[config.mk]
export PLATFORM = asap7
export DESIGN_NAME = fp_posit_acc
export DESIGN_NICKNAME = d
export VERILOG_FILES = /design/src/rtl/fp_posit_acc.sv
export SDC_FILE = /design/constraint.sdc
export NUM_CORES = 1
export LEC_CHECK = 0
export BUFFER_PORTS_ARGS = -buffer_cell BUFx4_ASAP7_75t_R
export CORE_ASPECT_RATIO = 1.4
export CORE_MARGIN = 0.75
export CORE_UTILIZATION = 25
export CORNER = BC
export CTS_CLUSTER_SIZE = 28
export DETAILED_ROUTE_END_ITERATION = 10
export PLACE_DENSITY = 0.49
export SYNTH_ARGS = -nofsm -noshare
export SYNTH_HDL_FRONTEND = slang
export SYNTH_SLANG_ARGS = --single-unit
[constraint.sdc]
# times in ps, capacitances in fF
create_clock -name clk -period 440 [get_ports clk]
set_input_delay 44 -clock clk [delete_from_list [all_inputs] [get_ports clk]]
set_output_delay 44 -clock clk [all_outputs]
set_load 10 [all_outputs]
[src/rtl/fp_posit_acc.sv]
// fp_posit_acc
//   Accumulation stage behind fp_posit_mul. Each product is added exactly into
//   a wide two's-complement accumulator in units of 2^-25. At the end of a dot
//   product the sum is normalised and returned as an FP16 word through a
//   valid/ready handshake.
//
//   Optional feature macro: FP_POSIT_ACC_RNE_EN
//     defined   -> round-to-nearest-even when packing the FP16 fraction
//     undefined -> fraction is truncated (round toward zero)
//
// Ports
//   clk        clock
//   rst        asynchronous, active-low reset
//   in_valid   product valid (multiplier done)
//   in_sign    product sign, 1 = negative
//   in_exp     product exponent, bias 15
//   in_man     product magnitude, unsigned 4.10 fixed point
//   in_last    final product of the dot product, sampled with in_valid
//   in_ready   block accepts a product this cycle
//   out_valid  out_data holds the FP16 result
//   out_data   FP16 result {sign, exp[4:0], frac[9:0]}
//   out_ovf    accumulator overflowed during this dot product
//   out_ready  consumer accepts the result
module fp_posit_acc #(
  parameter int ACC_WIDTH = 52
) (
  input  logic        clk,
  input  logic        rst,
  input  logic        in_valid,
  input  logic        in_sign,
  input  logic [4:0]  in_exp,
  input  logic [13:0] in_man,
  input  logic        in_last,
  output logic        in_ready,
  output logic        out_valid,
  output logic [15:0] out_data,
  output logic        out_ovf,
  input  logic        out_ready
);

  localparam int KW = $clog2(ACC_WIDTH);
  localparam int EW = KW + 2;
  localparam int MSB = ACC_WIDTH - 1;
  localparam logic signed [EW-1:0] E_INF  = EW'(31);
  localparam logic signed [EW-1:0] E_ZERO = '0;

  typedef enum logic [2:0] {
    ST_ACC  = 3'd0,
    ST_ABS  = 3'd1,
    ST_NORM = 3'd2,
    ST_PACK = 3'd3,
    ST_OUT  = 3'd4
  } state_t;

  state_t                state_q, state_d;
  logic [ACC_WIDTH-1:0]  acc_q, acc_d;
  logic [ACC_WIDTH-1:0]  mag_q, mag_d;
  logic [KW-1:0]         k_q, k_d;
  logic                  ovf_q, ovf_d;
  logic                  ovf_sign_q, ovf_sign_d;
  logic                  sgn_q, sgn_d;
  logic                  in_ready_q, in_ready_d;
  logic                  out_valid_q, out_valid_d;
  logic [15:0]           out_data_q, out_data_d;
  logic                  out_ovf_q, out_ovf_d;

  logic [ACC_WIDTH-1:0]  addend_s;
  logic [ACC_WIDTH-1:0]  sum_s;
  logic [ACC_WIDTH-1:0]  abs_s;
  logic                  add_ovf_s;
  logic signed [EW-1:0]  exp_s;
  logic [9:0]            frac_s;
  logic [15:0]           packed_s;
`ifdef FP_POSIT_ACC_RNE_EN
  logic                  rnd_up_s;
  logic [10:0]           frac_rnd_s;
  logic signed [EW-1:0]  exp_rnd_s;
`endif

  assign in_ready  = in_ready_q;
  assign out_valid = out_valid_q;
  assign out_data  = out_data_q;
  assign out_ovf   = out_ovf_q;

  // Datapath: exact product alignment, signed add with overflow flag, magnitude.
  always_comb begin
    addend_s = {{(ACC_WIDTH-14){1'b0}}, in_man} << in_exp;
    if (in_sign) begin
      sum_s     = acc_q - addend_s;
      // subtracting a non-negative value can only overflow from a negative acc
      add_ovf_s = acc_q[MSB] & ~sum_s[MSB];
    end else begin
      sum_s     = acc_q + addend_s;
      add_ovf_s = ~acc_q[MSB] & sum_s[MSB];
    end
    if (acc_q[MSB]) begin
      abs_s = ~acc_q + ACC_WIDTH'(1);
    end else begin
      abs_s = acc_q;
    end
  end

  // FP16 packing of the normalised magnitude (MSB of mag_q is the hidden one).
  always_comb begin
    frac_s = mag_q[ACC_WIDTH-2 -: 10];
    exp_s  = EW'(ACC_WIDTH - 11) - EW'(k_q);
`ifdef FP_POSIT_ACC_RNE_EN
    rnd_up_s   = mag_q[ACC_WIDTH-12] & ((|mag_q[ACC_WIDTH-13:0]) | frac_s[0]);
    frac_rnd_s = {1'b0, frac_s} + {10'd0, rnd_up_s};
    // a fraction carry-out bumps the exponent; the fraction wraps to zero
    exp_rnd_s  = exp_s + {{(EW-1){1'b0}}, frac_rnd_s[10]};
    if (exp_s <= E_ZERO) begin
      packed_s = {sgn_q, 15'h0000};
    end else if (exp_rnd_s >= E_INF) begin
      packed_s = {sgn_q, 5'h1F, 10'h000};
    end else begin
      packed_s = {sgn_q, exp_rnd_s[4:0], frac_rnd_s[9:0]};
    end
`else
    if (exp_s >= E_INF) begin
      packed_s = {sgn_q, 5'h1F, 10'h000};
    end else if (exp_s <= E_ZERO) begin
      packed_s = {sgn_q, 15'h0000};
    end else begin
      packed_s = {sgn_q, exp_s[4:0], frac_s};
    end
`endif
  end

  // Next-state logic for the control FSM and all registered outputs.
  always_comb begin
    state_d     = state_q;
    acc_d       = acc_q;
    mag_d       = mag_q;
    k_d         = k_q;
    ovf_d       = ovf_q;
    ovf_sign_d  = ovf_sign_q;
    sgn_d       = sgn_q;
    out_data_d  = out_data_q;
    out_ovf_d   = out_ovf_q;
    case (state_q)
      ST_ACC: begin
        if (in_valid) begin
          acc_d = sum_s;
          // only the first overflow defines the saturation sign
          if (add_ovf_s && !ovf_q) begin
            ovf_d      = 1'b1;
            ovf_sign_d = in_sign;
          end else begin
            ovf_d      = ovf_q;
            ovf_sign_d = ovf_sign_q;
          end
          if (in_last) begin
            state_d = ST_ABS;
          end else begin
            state_d = ST_ACC;
          end
        end else begin
          state_d = ST_ACC;
        end
      end
      ST_ABS: begin
        mag_d   = abs_s;
        sgn_d   = acc_q[MSB];
        k_d     = '0;
        state_d = ST_NORM;
      end
      ST_NORM: begin
        // zero and overflowed sums also take this one cycle so the result
        // latency is always 3 + shift count after the last product
        if (ovf_q || (mag_q == '0) || mag_q[MSB]) begin
          state_d = ST_PACK;
        end else begin
          mag_d   = mag_q << 1;
          k_d     = k_q + KW'(1);
          state_d = ST_NORM;
        end
      end
      ST_PACK: begin
        if (ovf_q) begin
          out_data_d = {ovf_sign_q, 5'h1F, 10'h000};
        end else if (mag_q == '0) begin
          out_data_d = 16'h0000;
        end else begin
          out_data_d = packed_s;
        end
        out_ovf_d = ovf_q;
        state_d   = ST_OUT;
      end
      ST_OUT: begin
        if (out_ready) begin
          acc_d      = '0;
          ovf_d      = 1'b0;
          ovf_sign_d = 1'b0;
          state_d    = ST_ACC;
        end else begin
          state_d    = ST_OUT;
        end
      end
      default: begin
        state_d = ST_ACC;
      end
    endcase
    in_ready_d  = (state_d == ST_ACC);
    out_valid_d = (state_d == ST_OUT);
  end

  // State and output registers with asynchronous active-low reset.
  always_ff @(posedge clk or negedge rst) begin
    if (!rst) begin
      state_q     <= ST_ACC;
      acc_q       <= '0;
      mag_q       <= '0;
      k_q         <= '0;
      ovf_q       <= 1'b0;
      ovf_sign_q  <= 1'b0;
      sgn_q       <= 1'b0;
      in_ready_q  <= 1'b1;
      out_valid_q <= 1'b0;
      out_data_q  <= 16'h0000;
      out_ovf_q   <= 1'b0;
    end else begin
      state_q     <= state_d;
      acc_q       <= acc_d;
      mag_q       <= mag_d;
      k_q         <= k_d;
      ovf_q       <= ovf_d;
      ovf_sign_q  <= ovf_sign_d;
      sgn_q       <= sgn_d;
      in_ready_q  <= in_ready_d;
      out_valid_q <= out_valid_d;
      out_data_q  <= out_data_d;
      out_ovf_q   <= out_ovf_d;
    end
  end

endmodule

[asap7_excerpts/config.mk]
# Excerpt of asap7/config.mk
# A value set with ?= is a default, which the design's own settings replace.
export DONT_USE_CELLS          = *x1p*_ASAP7* *xp*_ASAP7*
export DONT_USE_CELLS          += SDF* ICG*
export IO_PLACER_H             ?= M4
export IO_PLACER_V             ?= M5
export MIN_ROUTING_LAYER       ?= M2
export MIN_CLK_ROUTING_LAYER   ?= M4
export MAX_ROUTING_LAYER       ?= M7
[asap7_excerpts/tech.lef]
# Excerpt of asap7/lef/asap7_tech_1x_201209.lef
LAYER M2
  TYPE ROUTING ;
  DIRECTION HORIZONTAL ;
  WIDTH 0.018 ;
  PITCH 0.045 0.036 ;
END M2
LAYER M3
  TYPE ROUTING ;
  DIRECTION VERTICAL ;
  PITCH 0.036 ;
  WIDTH 0.018 ;
END M3
LAYER M4
  TYPE ROUTING ;
  DIRECTION HORIZONTAL ;
  PITCH 0.048 ;
  WIDTH 0.024 ;
END M4
LAYER M5
  TYPE ROUTING ;
  DIRECTION VERTICAL ;
  PITCH 0.048 ;
  WIDTH 0.024 ;
END M5
LAYER M6
  TYPE ROUTING ;
  DIRECTION HORIZONTAL ;
  PITCH 0.064 ;
  WIDTH 0.032 ;
END M6
LAYER M7
  TYPE ROUTING ;
  DIRECTION VERTICAL ;
  PITCH 0.064 ;
  WIDTH 0.032 ;
  TYPE ROUTING ;
  DIRECTION VERTICAL ;
END M7
# Excerpt of asap7/lef/asap7sc7p5t_28_R_1x_220121a.lef
SITE asap7sc7p5t
  CLASS CORE ;
  SIZE 0.054 BY 0.270 ;
END asap7sc7p5t
[asap7_excerpts/setRC.tcl]
# Excerpt of asap7/setRC.tcl
# Resistance in kohm and capacitance in fF, per um of wire. Final timing uses extracted values instead.
set_layer_rc -layer M2 -resistance 4.62311E-02 -capacitance 1.84542E-01
set_layer_rc -layer M3 -resistance 3.63251E-02 -capacitance 1.53955E-01
set_layer_rc -layer M4 -resistance 2.03083E-02 -capacitance 1.89434E-01
set_layer_rc -layer M5 -resistance 1.93005E-02 -capacitance 1.71593E-01
set_layer_rc -layer M6 -resistance 1.18619E-02 -capacitance 1.76146E-01
set_layer_rc -layer M7 -resistance 1.25311E-02 -capacitance 1.47030E-01
set_wire_rc -signal -resistance 3.23151E-02 -capacitance 1.73323E-01
set_wire_rc -clock -resistance 5.13971E-02 -capacitance 1.44549E-01
[asap7_excerpts/cells.lib]
/* Excerpt of the cell library that the flow read, with its values unchanged. Cells: for some kinds
   of gate, the type with the most instances after synthesis of run 1. Some cells of the worst setup
   path after layout of run 1 are included. Some of that path's arcs have their delay table, with
   only the index points near the path's slews and loads. Where several tables fit an arc's edges,
   the slowest sets its delay; tables that set no delay on this path are left out. The other tables
   are samples, cut to their first index points. Units and nominal conditions, the same in each
   file, are given once. Everything else is left out. */
/* asap7/lib/NLDM/asap7sc7p5t_AO_RVT_FF_nldm_211120.lib.gz */
library (asap7sc7p5t_AO_RVT_FF_nldm_211120) {
  delay_model : table_lookup;
  capacitive_load_unit (1,ff);
  leakage_power_unit : "1pW";
  time_unit : "1ps";
  voltage_unit : "1V";
  input_threshold_pct_fall : 50;
  input_threshold_pct_rise : 50;
  nom_temperature : 0;
  nom_voltage : 0.77;
  output_threshold_pct_fall : 50;
  output_threshold_pct_rise : 50;
  slew_lower_threshold_pct_fall : 10;
  slew_lower_threshold_pct_rise : 10;
  slew_upper_threshold_pct_fall : 90;
  slew_upper_threshold_pct_rise : 90;
  operating_conditions (PVT_0P77V_0C) {
    process : 1;
    temperature : 0;
    voltage : 0.77;
  }
  lu_table_template (delay_template_7x7_x1) {
    variable_1 : input_net_transition;
    variable_2 : total_output_net_capacitance;
  }
  cell (AO21x1_ASAP7_75t_R) {
    area : 0.08748;
    leakage_power () {
      value : 82.0151;
    }
    pin (Y) {
      direction : output;
      function : "(A1 * A2) + (B)";
    }
    pin (A1) {
      direction : input;
      capacitance : 0.620008;
    }
    pin (A2) {
      direction : input;
      capacitance : 0.634173;
    }
    pin (B) {
      direction : input;
      capacitance : 0.634463;
    }
  }
  cell (AO21x2_ASAP7_75t_R) {
    area : 0.10206;
    pin (Y) {
      direction : output;
      function : "(A1 * A2) + (B)";
      timing () {
        related_pin : "A2";
        timing_sense : positive_unate;
        timing_type : combinational;
        cell_rise (delay_template_7x7_x1) {
          index_1 ("10, 20, 40, 80");
          index_2 ("1.44, 2.88");
          values ( \
            "16.5757, 19.0694", \
            "19.1779, 21.6981", \
            "22.9414, 25.502", \
            "27.7747, 30.4032" \
          );
        }
      }
    }
    pin (A1) {
      direction : input;
      capacitance : 0.619635;
    }
    pin (A2) {
      direction : input;
      capacitance : 0.635558;
    }
    pin (B) {
      direction : input;
      capacitance : 0.635811;
    }
  }
}
/* asap7/lib/NLDM/asap7sc7p5t_INVBUF_RVT_FF_nldm_220122.lib.gz */
library (asap7sc7p5t_INVBUF_RVT_FF_nldm_211120) {
  cell (BUFx2_ASAP7_75t_R) {
    area : 0.0729;
    leakage_power () {
      value : 86.9786;
    }
    pin (Y) {
      direction : output;
      function : "A";
    }
    pin (A) {
      direction : input;
      capacitance : 0.577042;
    }
  }
}
/* asap7/lib/NLDM/asap7sc7p5t_SIMPLE_RVT_FF_nldm_211120.lib.gz */
library (asap7sc7p5t_SIMPLE_RVT_FF_nldm_250407) {
  lu_table_template (delay_template_7x7) {
    variable_1 : input_net_transition;
    variable_2 : total_output_net_capacitance;
  }
  cell (AND3x4_ASAP7_75t_R) {
    area : 0.20412;
    pin (Y) {
      direction : output;
      function : "(A * B * C)";
      timing () {
        related_pin : "C";
        timing_sense : positive_unate;
        timing_type : combinational;
        cell_rise (delay_template_7x7) {
          index_1 ("5, 10, 20, 40");
          index_2 ("2.88, 5.76");
          values ( \
            "20.7938, 23.747", \
            "21.6579, 24.6117", \
            "23.0752, 26.0258", \
            "25.0937, 28.104" \
          );
        }
      }
    }
    pin (A) {
      direction : input;
      capacitance : 1.08526;
    }
    pin (B) {
      direction : input;
      capacitance : 1.04071;
    }
    pin (C) {
      direction : input;
      capacitance : 1.07619;
    }
  }
  cell (AND5x2_ASAP7_75t_R) {
    area : 0.2916;
    pin (Y) {
      direction : output;
      function : "(A * B * C * D * E)";
      timing () {
        related_pin : "A";
        timing_sense : positive_unate;
        timing_type : combinational;
        cell_rise (delay_template_7x7) {
          index_1 ("10, 20");
          index_2 ("5.76, 11.52");
          values ( \
            "30.2261, 39.3147", \
            "32.7199, 41.7832" \
          );
        }
      }
    }
    pin (A) {
      direction : input;
      capacitance : 1.08663;
    }
    pin (B) {
      direction : input;
      capacitance : 1.0386;
    }
    pin (C) {
      direction : input;
      capacitance : 1.07039;
    }
    pin (D) {
      direction : input;
      capacitance : 1.03709;
    }
    pin (E) {
      direction : input;
      capacitance : 1.02537;
    }
  }
  cell (XOR2x1_ASAP7_75t_R) {
    area : 0.17496;
    pin (Y) {
      direction : output;
      function : "(A * !B) + (!A * B)";
      timing () {
        related_pin : "B";
        timing_sense : positive_unate;
        timing_type : combinational;
        when : "!A";
        cell_rise (delay_template_7x7) {
          index_1 ("5, 10, 20");
          index_2 ("1.44, 2.88");
          values ( \
            "15.4472, 19.0917", \
            "16.7074, 20.405", \
            "18.7044, 22.4823" \
          );
        }
      }
    }
    pin (A) {
      direction : input;
      capacitance : 1.70045;
    }
    pin (B) {
      direction : input;
      capacitance : 1.69692;
    }
  }
}
/* asap7/lib/NLDM/asap7sc7p5t_SEQ_RVT_FF_nldm_220123.lib */
library (asap7sc7p5t_SEQ_RVT_FF_nldm_220123) {
  lu_table_template (delay_template_7x7) {
    variable_1 : input_net_transition;
    variable_2 : total_output_net_capacitance;
  }
  power_lut_template (passive_power_template_7x1) {
    variable_1 : input_transition_time;
  }
  cell (DFFASRHQNx1_ASAP7_75t_R) {
    area : 0.37908;
    leakage_power () {
      value : 190.671;
    }
    pin (QN) {
      direction : output;
      function : "IQN";
      timing () {
        related_pin : "CLK";
        timing_sense : non_unate;
        timing_type : rising_edge;
        cell_rise (delay_template_7x7) {
          index_1 ("5, 10, 20, 40");
          index_2 ("0.72, 1.44, 2.88");
          values ( \
            "36.9439, 40.4758, 46.3054", \
            "38.459, 42.001, 47.8334", \
            "41.1668, 44.7092, 50.5411", \
            "45.1073, 48.6359, 54.4694" \
          );
        }
      }
    }
    pin (CLK) {
      direction : input;
      capacitance : 0.503152;
      internal_power () {
        when : "(!D * !RESETN * !SETN * !QN)";
        rise_power (passive_power_template_7x1) {
          index_1 ("5, 10");
          values ( \
            "0.3345, 0.32966" \
          );
        }
      }
    }
    pin (D) {
      direction : input;
      capacitance : 0.623429;
    }
    pin (RESETN) {
      direction : input;
      capacitance : 0.802909;
    }
    pin (SETN) {
      direction : input;
      capacitance : 1.16446;
    }
    ff (IQN,IQNN) {
      clear : "!SETN";
      clocked_on : "CLK";
      next_state : "!D";
      preset : "!RESETN";
    }
  }
}
# Cells and area after synthesis of run 1, for the excerpt's cell types
[synth_cell_usage] cell="AO21x1" count=234 total_area_um2=20.470
[synth_cell_usage] cell="BUFx2" count=136 total_area_um2=9.914
[synth_cell_usage] cell="DFFASRHQNx1" count=134 total_area_um2=50.797
[synth_cell_usage] cell="AND5x2" count=4 total_area_um2=1.166
[synth_cell_usage] cell="AO21x2" count=2 total_area_um2=0.204
[synth_cell_usage] cell="XOR2x1" count=1 total_area_um2=0.175
[synth_cell_usage] cell="types not in the excerpt (45)" count=1569 total_area_um2=169.974
[synth_cell_usage] cell="all cells" count=2080 total_area_um2=252.701

# Slew, load and delay along the final worst setup path of run 1
# With extracted wires. A load is pins plus wire; the timer also models wire resistance, so a delay can differ from the table's value at that load.
[layout_launch] kind="reg2reg" launch_clock_arrival_ps=68.8
[layout_arcs] cell="DFFASRHQNx1" pins="CLK -> QN" edge_in_out="rise -> rise" input_wire_delay_ps=0.0 in_slew_ps=14.4 load_cap_fF=1.52 arc_delay_ps=43.5 out_arrival_ps=112.3
[layout_arcs] cell="AND4x2" pins="C -> Y" edge_in_out="rise -> rise" input_wire_delay_ps=0.2 in_slew_ps=18.9 load_cap_fF=2.78 arc_delay_ps=31.0 out_arrival_ps=143.5
[layout_arcs] cell="AND3x4" pins="C -> Y" edge_in_out="rise -> rise" input_wire_delay_ps=0.2 in_slew_ps=16.2 load_cap_fF=4.99 arc_delay_ps=24.4 out_arrival_ps=168.0
[layout_arcs] cell="AND5x2" pins="A -> Y" edge_in_out="rise -> rise" input_wire_delay_ps=0.8 in_slew_ps=14.5 load_cap_fF=2.84 arc_delay_ps=26.7 out_arrival_ps=195.5
[layout_arcs] cell="AND4x2" pins="D -> Y" edge_in_out="rise -> rise" input_wire_delay_ps=0.2 in_slew_ps=16.3 load_cap_fF=2.51 arc_delay_ps=29.9 out_arrival_ps=225.6
[layout_arcs] cell="AND5x2" pins="A -> Y" edge_in_out="rise -> rise" input_wire_delay_ps=0.4 in_slew_ps=16.3 load_cap_fF=2.61 arc_delay_ps=26.7 out_arrival_ps=252.8
[layout_arcs] cell="AND5x2" pins="A -> Y" edge_in_out="rise -> rise" input_wire_delay_ps=0.5 in_slew_ps=16.1 load_cap_fF=3.21 arc_delay_ps=27.5 out_arrival_ps=280.8
[layout_arcs] cell="AND2x4" pins="B -> Y" edge_in_out="rise -> rise" input_wire_delay_ps=0.7 in_slew_ps=17.8 load_cap_fF=3.10 arc_delay_ps=17.7 out_arrival_ps=299.2
[layout_arcs] cell="AND3x4" pins="C -> Y" edge_in_out="rise -> rise" input_wire_delay_ps=0.2 in_slew_ps=8.9 load_cap_fF=3.23 arc_delay_ps=21.7 out_arrival_ps=321.1
[layout_arcs] cell="AND3x4" pins="C -> Y" edge_in_out="rise -> rise" input_wire_delay_ps=0.3 in_slew_ps=12.4 load_cap_fF=4.74 arc_delay_ps=23.7 out_arrival_ps=345.0
[layout_arcs] cell="AND5x2" pins="A -> Y" edge_in_out="rise -> rise" input_wire_delay_ps=0.4 in_slew_ps=14.9 load_cap_fF=4.38 arc_delay_ps=29.0 out_arrival_ps=374.5
[layout_arcs] cell="AND3x1" pins="C -> Y" edge_in_out="rise -> rise" input_wire_delay_ps=0.7 in_slew_ps=22.0 load_cap_fF=2.01 arc_delay_ps=23.5 out_arrival_ps=398.7
[layout_arcs] cell="AND3x2" pins="C -> Y" edge_in_out="rise -> rise" input_wire_delay_ps=0.1 in_slew_ps=17.8 load_cap_fF=3.03 arc_delay_ps=25.7 out_arrival_ps=424.4
[layout_arcs] cell="AO21x2" pins="A1 -> Y" edge_in_out="rise -> rise" input_wire_delay_ps=0.1 in_slew_ps=16.9 load_cap_fF=1.81 arc_delay_ps=17.7 out_arrival_ps=442.2
[layout_arcs] cell="XOR2x1" pins="B -> Y" edge_in_out="rise -> rise" input_wire_delay_ps=0.1 in_slew_ps=10.9 load_cap_fF=1.73 arc_delay_ps=17.6 out_arrival_ps=459.9
[layout_arcs] cell="AO21x2" pins="A2 -> Y" edge_in_out="rise -> rise" input_wire_delay_ps=0.3 in_slew_ps=22.7 load_cap_fF=0.73 arc_delay_ps=18.4 out_arrival_ps=478.6
[layout_path_end] arrival_ps=478.7 required_time_ps=487.9 path_slack_ps=9.2

==> results of run 1 <==
-- placed cells by master (no fill, tap or decap), types with 7 or more instances in the layout --
master,netlist,layout
INVx1,121,120
AO211x2,10,10
TIEHIx1,1,134
OA211x2,91,91
NOR3x1,11,11
AO21x1,234,233
AO31x2,9,9
NOR2x1,71,71
BUFx6f,2,29
OR4x1,22,22
AND2x2,127,127
AOI22x1,27,27
BUFx4,0,43
NAND3x1,14,14
AO32x1,41,41
NAND2x1,103,103
XOR2x2,22,22
AOI21x1,60,60
OAI22x1,45,45
AOI221x1,9,9
XNOR2x2,94,94
OA21x2,120,120
AND5x1,10,10
BUFx16f,0,16
MAJx2,65,65
BUFx3,4,348
OA31x2,7,7
OR2x2,61,61
DFFASRHQNx1,134,134
AND4x1,42,42
AO22x1,21,21
OR3x1,113,113
AO221x1,31,31
OR5x1,8,8
AND3x1,109,109
AOI211x1,10,10
OAI21x1,60,60
-- cells in the mapped netlist, drive strengths merged (9+ instances only) --
cell type  number
OAI21          60
NOR3           11
OA21          120
AO32           41
AOI211         10
AO31            9
MAJ            65
NOR2           71
BUF           143
AND4           44
AOI221          9
NAND2         103
OR3           113
XOR2           23
OA211          91
OR2            61
XNOR2          95
INV           122
AOI22          27
AO211          10
NAND3          14
AND3          113
AND5           14
AO21          236
OAI22          45
OR4            22
AO22           21
AND2          128
AO221          31
AOI21          60
DFFASRHQN     134
-- metrics by stage --
step                      hold WS (ps)  worst slack, ps  cell area (um2)  power, mW  utilization (%)
after global placement            38.9            -14.3              297       4.84             29.5
after CTS                        0.162             2.46              306       5.53             30.4
after floorplan                   18.2            0.352              259       4.00                -
final                             3.10             9.22              306       5.54             30.4
after detailed placement          39.0            -15.2              297       4.86             29.5
after global routing              3.07            0.391              306       5.70             30.4
-- routing by layer --
layer | vias up | GRT usage [%] | part of all wire [%]
M1 | 8436 | - | -
M2 | 13200 | 17.8 | 32
M3 | 1055 | 23.4 | 59
M4 | 147 | 1.14 | 5.6
M5 | 2 | 2.72 | 3.7
M6 | 2 | 0 | 0
M7 | - | 0 | 0.011
-- power breakdown --
group          switching, mW  internal (mW)  leakage [nW]  total [mW]
registers              0.331          0.710          15.2        1.04
logic                   1.89           1.94           173        3.83
clock network          0.281          0.382          6.85       0.663
total                   2.50           3.03           196        5.54
-- cell type report --
| class | instances | area (um2) |
|---|---|---|
| repair buffers | 423 | 39.3 |
| inverters | 122 | 5.37 |
| fillers | 4927 | 701 |
| well taps | 348 | 10.1 |
| clock inverters | 15 | 3.53 |
| multi-input cells | 1680 | 186 |
| flip-flops and latches | 134 | 50.8 |
| clock buffers | 17 | 5.31 |
| tie cells | 134 | 5.86 |
-- critical path, delay by kind of cell (launching register included) --
family           cells  cell delay [ps]
AND/OR/NAND/NOR     12              307
AO/OA/AOI/OAI        2               36
flip-flops           1               43
XOR/XNOR             1               18
-- how the worst min path moves through the flow --
| stage | to | slack (ps) | cells after the start |
|---|---|---|---|
| after floorplan | in_ready$_DFF_PN1_ | 18 | 0 |
| after CTS | ovf_q$_DFFE_PN0P_ | 0.2 | 3 |
| after detailed placement | out_data[9]$_DFFE_PN0P_ | 39 | 1 |
| after global placement | out_data[9]$_DFFE_PN0P_ | 39 | 1 |
| final | acc_q[33]$_DFFE_PN0P_ | 3 | 2 |
| after global routing | acc_q[33]$_DFFE_PN0P_ | 3 | 2 |
-- sequential cells by signal (all words and copies together), names as in the netlist --
signal / flops
acc_q: 52
mag_q: 52
out_data: 16
k_q: 6
state_q: 2
in_ready: 1
out_ovf: 1
out_valid: 1
ovf_q: 1
ovf_sign_q: 1
sgn_q: 1
-- logic make-up (layout without fill, tap and decap cells) --
logic type | count (synthesis) | count (layout)
compound gates | 793 | 793
simple gates | 702 | 702
buf+inv | 265 | 577
flops | 134 | 134
xor+xnor | 118 | 118
fa+ha+maj | 67 | 67
other cells | 1 | 134
-- timing repair --
action / CTS / global route
pin swaps: 0 / 1
endpoints found under the setup margin: 4 / 1
setup buffers: 3 / 1
hold buffers: 3 / 0
hold endpoints to repair: 18 / 0
==> flow_metrics.tcl, run 1 <==
set metrics [dict create \
    num_vias 22900 \
    pin_count 44 \
    leakage_nw 196 \
    cts_buffer_depth 2 \
    r2r_start "acc_q[3]$_DFFE_PN0P_" \
    fin_worst_skew_ps 12.5 \
    design.die.area_um2 1110 \
    timing.rr.end "mag_q[49]$_DFFE_PN0P_" \
    netlist.area_leader.share_pct 20.1 \
    drc 0 \
    grt_overflow 0 \
    dp_hpwl_um 7420 \
    worst_pin_slew_ps 162 \
    drt_iter0_markers 556 \
    wirelength_um 8890 \
    finalSetupViolations 0 \
    cts-buffers-inserted 17 \
    hold_viol 0 \
    syn_area_per_cell_um2 0.121 \
    yosysSeqAreaShare_pct 20.1 \
    slew_violations 0 \
    cts.sinks 134 \
    arrival_ps 479 \
    synth-compound-area-share_pct 36.5 \
    cp_max_fo 5 \
    ant_nets 0 \
    hold_class "input port to asynchronous set/reset pin" \
    peakVddDrop_v 0.00660 \
    die_h_um 39.1 \
    place_congestion 0.624 \
    async_flop_share_pct 100 \
    regToRegSetupSlack_ps 9 \
    powerDensity_nw_per_um2 18100 \
    yosys.area_share.simple_pct 26.0 \
    cap_violations 0 \
    rsz0062_at_grt "no" \
    end_kind "flip-flop" \
    start_kind "flip-flop" \
    crit_type "flip-flop to flip-flop" \
    htree_levels 4 \
    crit_path_end "mag_q[49]$_DFFE_PN0P_" \
    port_buffers 43 \
    grt_pass1_vias 20600 \
    synth_area_leaders "DFFASRHQNx1 20%, AO21x1 8.1%, XNOR2x2 6.0%" \
    track_usage_pct 9.47 \
    cts-resized-gates 0 \
    cts_tree "built" \
    synth-xor-area-share_pct 7.50 \
    setup_tns_ps 0 \
    slowest_delay_ps 43 \
    nets 2539 \
    startpoint "acc_q[3]$_DFFE_PN0P_" \
    synth_area_um2 253 \
    wl_m3_um 5200 \
    synth_comb_area_leader "compound AO/OA/AOI/OAI gates" \
    syn2layout_area_growth_pct 21.3 \
    fin_crit_ps 431 \
    timing.fmax_mhz 2320 \
    drt_pass1_iterations 4 \
    status "finished clean" \
    rows 139 \
    m4_length_um 501 \
    avgRoutedWirePerCell_um 3.09 \
    synth_top_area_cell "DFFASRHQNx1" \
    clockRootBuffer "BUFx8" \
    placed_cells 2834 \
    synth_fa_ha_area_share_pct 3.54 \
    cp.required_ps 488 \
    m2Wirelength_um 2860 \
    crit_top_cell "AND5x2" \
    period_share_pct 97.9 \
    ys.flop_type "DFFASRHQNx1" \
    clk_latency_ps 69 \
    slowest_stage "DFFASRHQNx1" \
    initial_core_util_pct 25.1 \
    syn-instance-count 2080 \
    relSlewSlack_pct 49.2 \
    die_w_um 28.4 \
    ys_ff_latch 134 \
    synth_cell_types 51 \
    diodes 0 \
    path_clk_slew_ps 18 \
    routed_via_density 7.96 \
    yosysWarnings 1 \
    core_um2 1010 \
    path_cells "AND4x2, AND3x4, AND5x2, AND4x2, AND5x2, AND5x2, AND2x4, AND3x4, AND3x4, AND5x2, AND3x1, AND3x2, AO21x2, XOR2x1, AO21x2" \
    finalNonFillerCells 2873 \
    grt_max_degree 60 \
    ff2ff_path_depth 15 \
    grt_pass1_wl_um 12700 \
    drive_above_1_share_pct 43.3 \
]
(Power assumes the default switching activity.)
==> run 2, diff against run 1 <==
--- a/config.mk
+++ b/config.mk
@@ -7,7 +7,7 @@
 export LEC_CHECK = 0
 export BUFFER_PORTS_ARGS = -buffer_cell BUFx4_ASAP7_75t_R
 export CORE_ASPECT_RATIO = 1.4
-export CORE_MARGIN = 0.75
+export CORE_MARGIN = 0.5
 export CORE_UTILIZATION = 25
 export CORNER = BC
 export CTS_CLUSTER_SIZE = 28
==> run 2 against run 1 <==
Against the previous run:
- die area is 3.0% lower
- count of clock-buffer cells in the layout is 1 higher
- cell count is 0.59% higher
- setup slack worse by 1.3 ps
- first-iteration DRC count is 4.5% higher
- flip-flop and latch count stayed put
- worst hold slack better by 1.1 ps
- clock skew is 7.7 ps higher
- final area is 0.37% higher
- sequential power hardly changed
- highest routed layer unchanged
==> flow_metrics.tcl, run 2 (synthesis gave the netlist of run 1 again) <==
set metrics [dict create \
    comb_power_share_pct 69.6 \
    peakVddDrop_v 0.00528 \
    clk_latency_ps 74 \
    relSlewSlack_pct 49.0 \
    finalSetupViolations 0 \
    syn2layout_area_growth_pct 21.7 \
    drc 0 \
    cts.sinks 134 \
    rsz0062_at_grt "no" \
    core_um2 1010 \
    setup_slack_ps 7.94 \
    end_kind "flip-flop" \
    worstHoldStart "in_last" \
    htree_levels 4 \
    cts-resized-gates 0 \
    die_w_um 27.9 \
    p_sw_share_pct 45.0 \
    r2r_start "acc_q[2]$_DFFE_PN0P_" \
    leakage_nw 197 \
    whs_ps 4.21 \
    placed_cell_area_um2 298 \
    drt_iter0_markers 581 \
    cellInternalPower_mw 3.06 \
    final_cell_mix "354 x BUFx3, 233 x AO21x1, 134 x DFFASRHQNx1, 134 x TIEHIx1, 127 x AND2x2" \
    timing.fmax_mhz 2310 \
    fin_crit_ps 432 \
    diodes 0 \
    power.switching_mw 2.51 \
    period_share_pct 98.2 \
    dp_slack_ps -17.9 \
    design.die.area_um2 1080 \
    place_congestion 0.606 \
    port_buffers 43 \
    cts-buffers-inserted 17 \
    hold_viol 0 \
    arrival_ps 480 \
    dp_hpwl_um 7440 \
    routed_via_density 7.99 \
    cap_violations 0 \
    grt_pass1_wl_um 12800 \
    start_kind "flip-flop" \
    startpoint "acc_q[2]$_DFFE_PN0P_" \
    num_vias 23100 \
    regToRegSetupSlack_ps 8 \
    path_clk_slew_ps 13 \
    pin_count 44 \
    grt_overflow 0 \
    pwr-share-clk_pct 11.9 \
    status "finished clean" \
    drt_pass1_iterations 4 \
    clockRootBuffer "BUFx8" \
    rows 139 \
    initial_core_util_pct 25.1 \
    hold_class "input port to flip-flop" \
    slew_violations 0 \
    final_common_cell "BUFx3" \
    grt_max_degree 64 \
    setup_tns_ps 0 \
    wirelength_um 8940 \
    nets 2556 \
    drive_above_1_share_pct 43.7 \
    cp_max_fo 5 \
    ant_nets 0 \
    powerDensity_nw_per_um2 18100 \
    crit_type "flip-flop to flip-flop" \
    grt_pass1_vias 20800 \
    track_usage_pct 9.84 \
    avgRoutedWirePerCell_um 3.09 \
    cts_tree "built" \
    die_h_um 38.6 \
    post-route-cell-area_um2 308 \
    cts_buffer_depth 2 \
    fin_worst_skew_ps 20.2 \
    cp.required_ps 488 \
    p_seq_share_pct 18.5 \
    worst_pin_slew_ps 163 \
]
run 2: cell count changes in the layout (fill, tap and decap cells not counted), sizes merged:
| cell | change |
|---|---|
| INV | +3 |
| BUF | +18 |
| CKINVDC | -4 |
run 2: worst paths after layout:
path | depth (start not counted) | end
max reg2reg | 15 | mag_q[49]$_DFFE_PN0P_
min | 3 | in_ready$_DFF_PN1_
min in group asynchronous | 3 | acc_q[25]$_DFFE_PN0P_
min reg2reg | 1 | out_data[4]$_DFFE_PN0P_
max in group asynchronous | 4 | in_ready$_DFF_PN1_
max | 15 | mag_q[49]$_DFFE_PN0P_
run 2: stage by stage:
step,power (mW),util [%],cells
finish,5.57,30.6,2890
global route,5.73,30.6,2890
CTS,5.54,30.5,2884
detailed placement,4.88,29.7,2845
global placement,4.86,29.7,2845
floorplan,4.00,-,2213
run 2: routing by layer:
layer  up-vias  routed length (um)  track usage [%]
M7           -                  10           0.0979
M1        8469                   -                -
M5           2                 337             2.83
M4         179                 570             1.56
M6           2                   0          0.00589
M3        1238                5180             24.1
M2       13200                2840             18.3
run 2: timing repair:
item / 4_1_cts / 5_1_grt
endpoints found under the hold margin: 35 / 0
hold buffers: 6 / 0
pin swaps: 0 / 1
endpoints found under the setup margin: 1 / 4
setup buffers: 1 / 6
run 2: power by group through the flow:
stage / Sequential, mW / Clock (mW) / Combinational, mW
2_1_floorplan: 0.909 / 0 / 3.09
6_report: 1.03 / 0.664 / 3.87
5_1_grt: 1.04 / 0.684 / 4.00
3_3_place_gp: 1.03 / 0 / 3.83
3_5_place_dp: 1.04 / 0 / 3.84
4_1_cts: 1.03 / 0.667 / 3.85
run 2: final cells by class:
type / instances / area [um2]
clock buffers: 18 / 5.48
clock inverters: 14 / 2.58
fillers: 4812 / 698
inverters: 122 / 5.37
multi-input cells: 1680 / 186
flip-flops and latches: 134 / 50.8
well taps: 348 / 10.1
tie cells: 134 / 5.86
repair buffers: 440 / 41.2
run 2: worst max-delay path: stages (launching register included):
cell and delay (ps):
DFFASRHQNx1 44, AND4x2 29, AND3x4 24, AND5x2 27
AND4x2 33, AND5x2 28, AND5x2 28, AND2x4 18
AND3x4 22, AND3x4 24, AND5x2 27, AND3x1 23
AND3x2 26, AO21x2 17, XOR2x1 16, AO21x2 18
==> run 3, diff against run 2 <==
--- a/config.mk
+++ b/config.mk
@@ -13,6 +13,7 @@
 export CTS_CLUSTER_SIZE = 28
 export DETAILED_ROUTE_END_ITERATION = 10
 export PLACE_DENSITY = 0.49
+export REMOVE_ABC_BUFFERS = 1
 export SYNTH_ARGS = -nofsm -noshare
 export SYNTH_HDL_FRONTEND = slang
 export SYNTH_SLANG_ARGS = --single-unit
==> run 3 against run 2 <==
Against the previous run:
- fmax fell by 1.0%
- count of clock-buffer cells in the layout is 1 lower
- non-clock buffer count fell by 23
- wire length down 0.75%
- register-to-register slack got worse by 4 ps
- sequential power about the same
- sequential share of layout area up 0.11 points
==> flow_metrics.tcl, run 3 (synthesis gave the netlist of run 1 again) <==
set metrics [dict create \
    topRoutingLayerUsed "M5" \
    pwr-share-clk_pct 12.1 \
    regArea_um2 50.8 \
    crit_type "flip-flop to flip-flop" \
    cp_max_fo 3 \
    fin_crit_ps 437 \
    timing.fmax_mhz 2290 \
    path_clk_slew_ps 15 \
    setup_tns_ps 0 \
    avgRoutedWirePerCell_um 3.10 \
    htree_levels 4 \
    initial_core_util_pct 25.1 \
    diodes 0 \
    status "finished clean" \
    arrival_ps 485 \
    worst_pin_slew_ps 203 \
    r2r_start "acc_q[3]$_DFFE_PN0P_" \
    regToRegSetupSlack_ps 3 \
    crit_buf_inv 0 \
    port_buffers 43 \
    cap_violations 0 \
    m4_length_um 529 \
    routed_via_density 8.05 \
    ff2ff_path_depth 15 \
    end_kind "flip-flop" \
    place_congestion 0.633 \
    track_usage_pct 9.73 \
    grt_max_degree 67 \
    rows 139 \
    design.die.area_um2 1080 \
    die_h_um 38.6 \
    cp.required_ps 488 \
    path_cells "AND4x2, AND3x2, AND5x2, AND4x2, AND5x2, AND5x2, AND2x4, AND3x4, AND3x2, AND5x2, AND3x1, AND3x2, AO21x2, XOR2x1, AO21x2" \
    grt_overflow 0 \
    hold_viol 0 \
    peakVddDrop_v 0.00636 \
    start_kind "flip-flop" \
    setup_slack_ps 3.49 \
    timing.rr.end "mag_q[49]$_DFFE_PN0P_" \
    placed_cells 2826 \
    drt_iter0_markers 484 \
    relSlewSlack_pct 36.7 \
    whs_ps 5.92 \
    hold_class "input port to asynchronous set/reset pin" \
    grt_pass1_vias 20400 \
    startpoint "acc_q[3]$_DFFE_PN0P_" \
    powerDensity_nw_per_um2 18100 \
    wl_m3_um 4960 \
    cts.sinks 134 \
    cts_tree "built" \
    finalPower_mw 5.54 \
    fillers 4834 \
    leakage_nw 194 \
    slowest_delay_ps 43 \
    grt_pass1_wl_um 12600 \
    crit_family "simple AND/OR/NAND/NOR gates" \
    crit_cells 15 \
    drt_pass1_iterations 4 \
    power.switching_mw 2.50 \
    slowest_stage "DFFASRHQNx1" \
    crit_path_end "mag_q[49]$_DFFE_PN0P_" \
    placed_cell_area_um2 296 \
    period_share_pct 99.2 \
    slew_violations 0 \
    wirelength_um 8880 \
    cts_buffer_depth 2 \
    finalSetupViolations 0 \
    fin_worst_skew_ps 16.1 \
    pin_count 44 \
    syn2layout_area_growth_pct 20.9 \
    final_util_pct 30.4 \
    core_um2 1010 \
    dp_slack_ps -19.3 \
    rsz0062_at_grt "no" \
    finalNonFillerCells 2867 \
    drc 0 \
    dp_hpwl_um 7310 \
    cts-buffers-inserted 17 \
    final_common_cell "BUFx3" \
    ant_nets 0 \
    post-route-cell-area_um2 306 \
    p_sw_share_pct 45.2 \
    multiInputGateArea_um2 186 \
    comb_power_share_pct 69.4 \
    p_seq_share_pct 18.5 \
    m2Wirelength_um 2920 \
    num_vias 23100 \
    clockRootBuffer "BUFx8" \
    drive_above_1_share_pct 43.1 \
    nets 2533 \
    clk_latency_ps 72 \
    crit_top_cell "AND5x2" \
    die_w_um 27.9 \
    final_cell_mix "339 x BUFx3, 233 x AO21x1, 134 x DFFASRHQNx1, 134 x TIEHIx1, 127 x AND2x2" \
    cellInternalPower_mw 3.03 \
]
run 3: cell types whose count changed in the layout (fill, tap and decap cells not counted), sizes merged:
cell	delta
CKINVDC	+4
INV	-3
BUF	-24
run 3: how the worst min path moves through the flow:
stage	slack [ps]	from	to	cells past startpoint
CTS	1	out_ready	ovf_q$_DFFE_PN0P_	4
global placement	39	out_data[5]$_DFFE_PN0P_	out_data[5]$_DFFE_PN0P_	1
floorplan	18	rst	in_ready$_DFF_PN1_	0
detailed placement	39	out_data[0]$_DFFE_PN0P_	out_data[0]$_DFFE_PN0P_	1
finish	6	rst	acc_q[29]$_DFFE_PN0P_	2
global route	6	rst	acc_q[29]$_DFFE_PN0P_	2
run 3: repair_timing:
item / CTS / global route
endpoints found under the setup margin: 2 / 1
hold endpoints to repair: 14 / 0
hold buffers: 7 / 0
resized for setup: 3 / 0
setup buffers: 2 / 0
pin swaps: 3 / 1
run 3: cell type report:
type                    instances  share of cell area, %
clock inverters                15                   1.17
multi-input cells            1680                   60.8
flip-flops and latches        134                   16.6
tie cells                     134                   1.92
inverters                     122                   1.75
well taps                     348                   3.32
clock buffers                  17                   1.74
repair buffers                417                   12.6
run 3: routing by layer:
metal,track usage [%],vias to the layer above
M7,0,-
M5,3.65,0
M3,22.7,1196
M2,18.7,13300
M4,1.69,157
M6,0,0
M1,-,8423
run 3: power groups by stage:
| stage | Sequential, mW | Combinational, mW | Clock (mW) |
|---|---|---|---|
| 2_1_floorplan | 1.03 | 2.88 | 0 |
| 3_3_place_gp | 1.03 | 3.80 | 0 |
| 3_5_place_dp | 1.03 | 3.81 | 0 |
| 4_1_cts | 1.02 | 3.83 | 0.685 |
| 5_1_grt | 1.04 | 3.96 | 0.694 |
| 6_report | 1.02 | 3.84 | 0.669 |
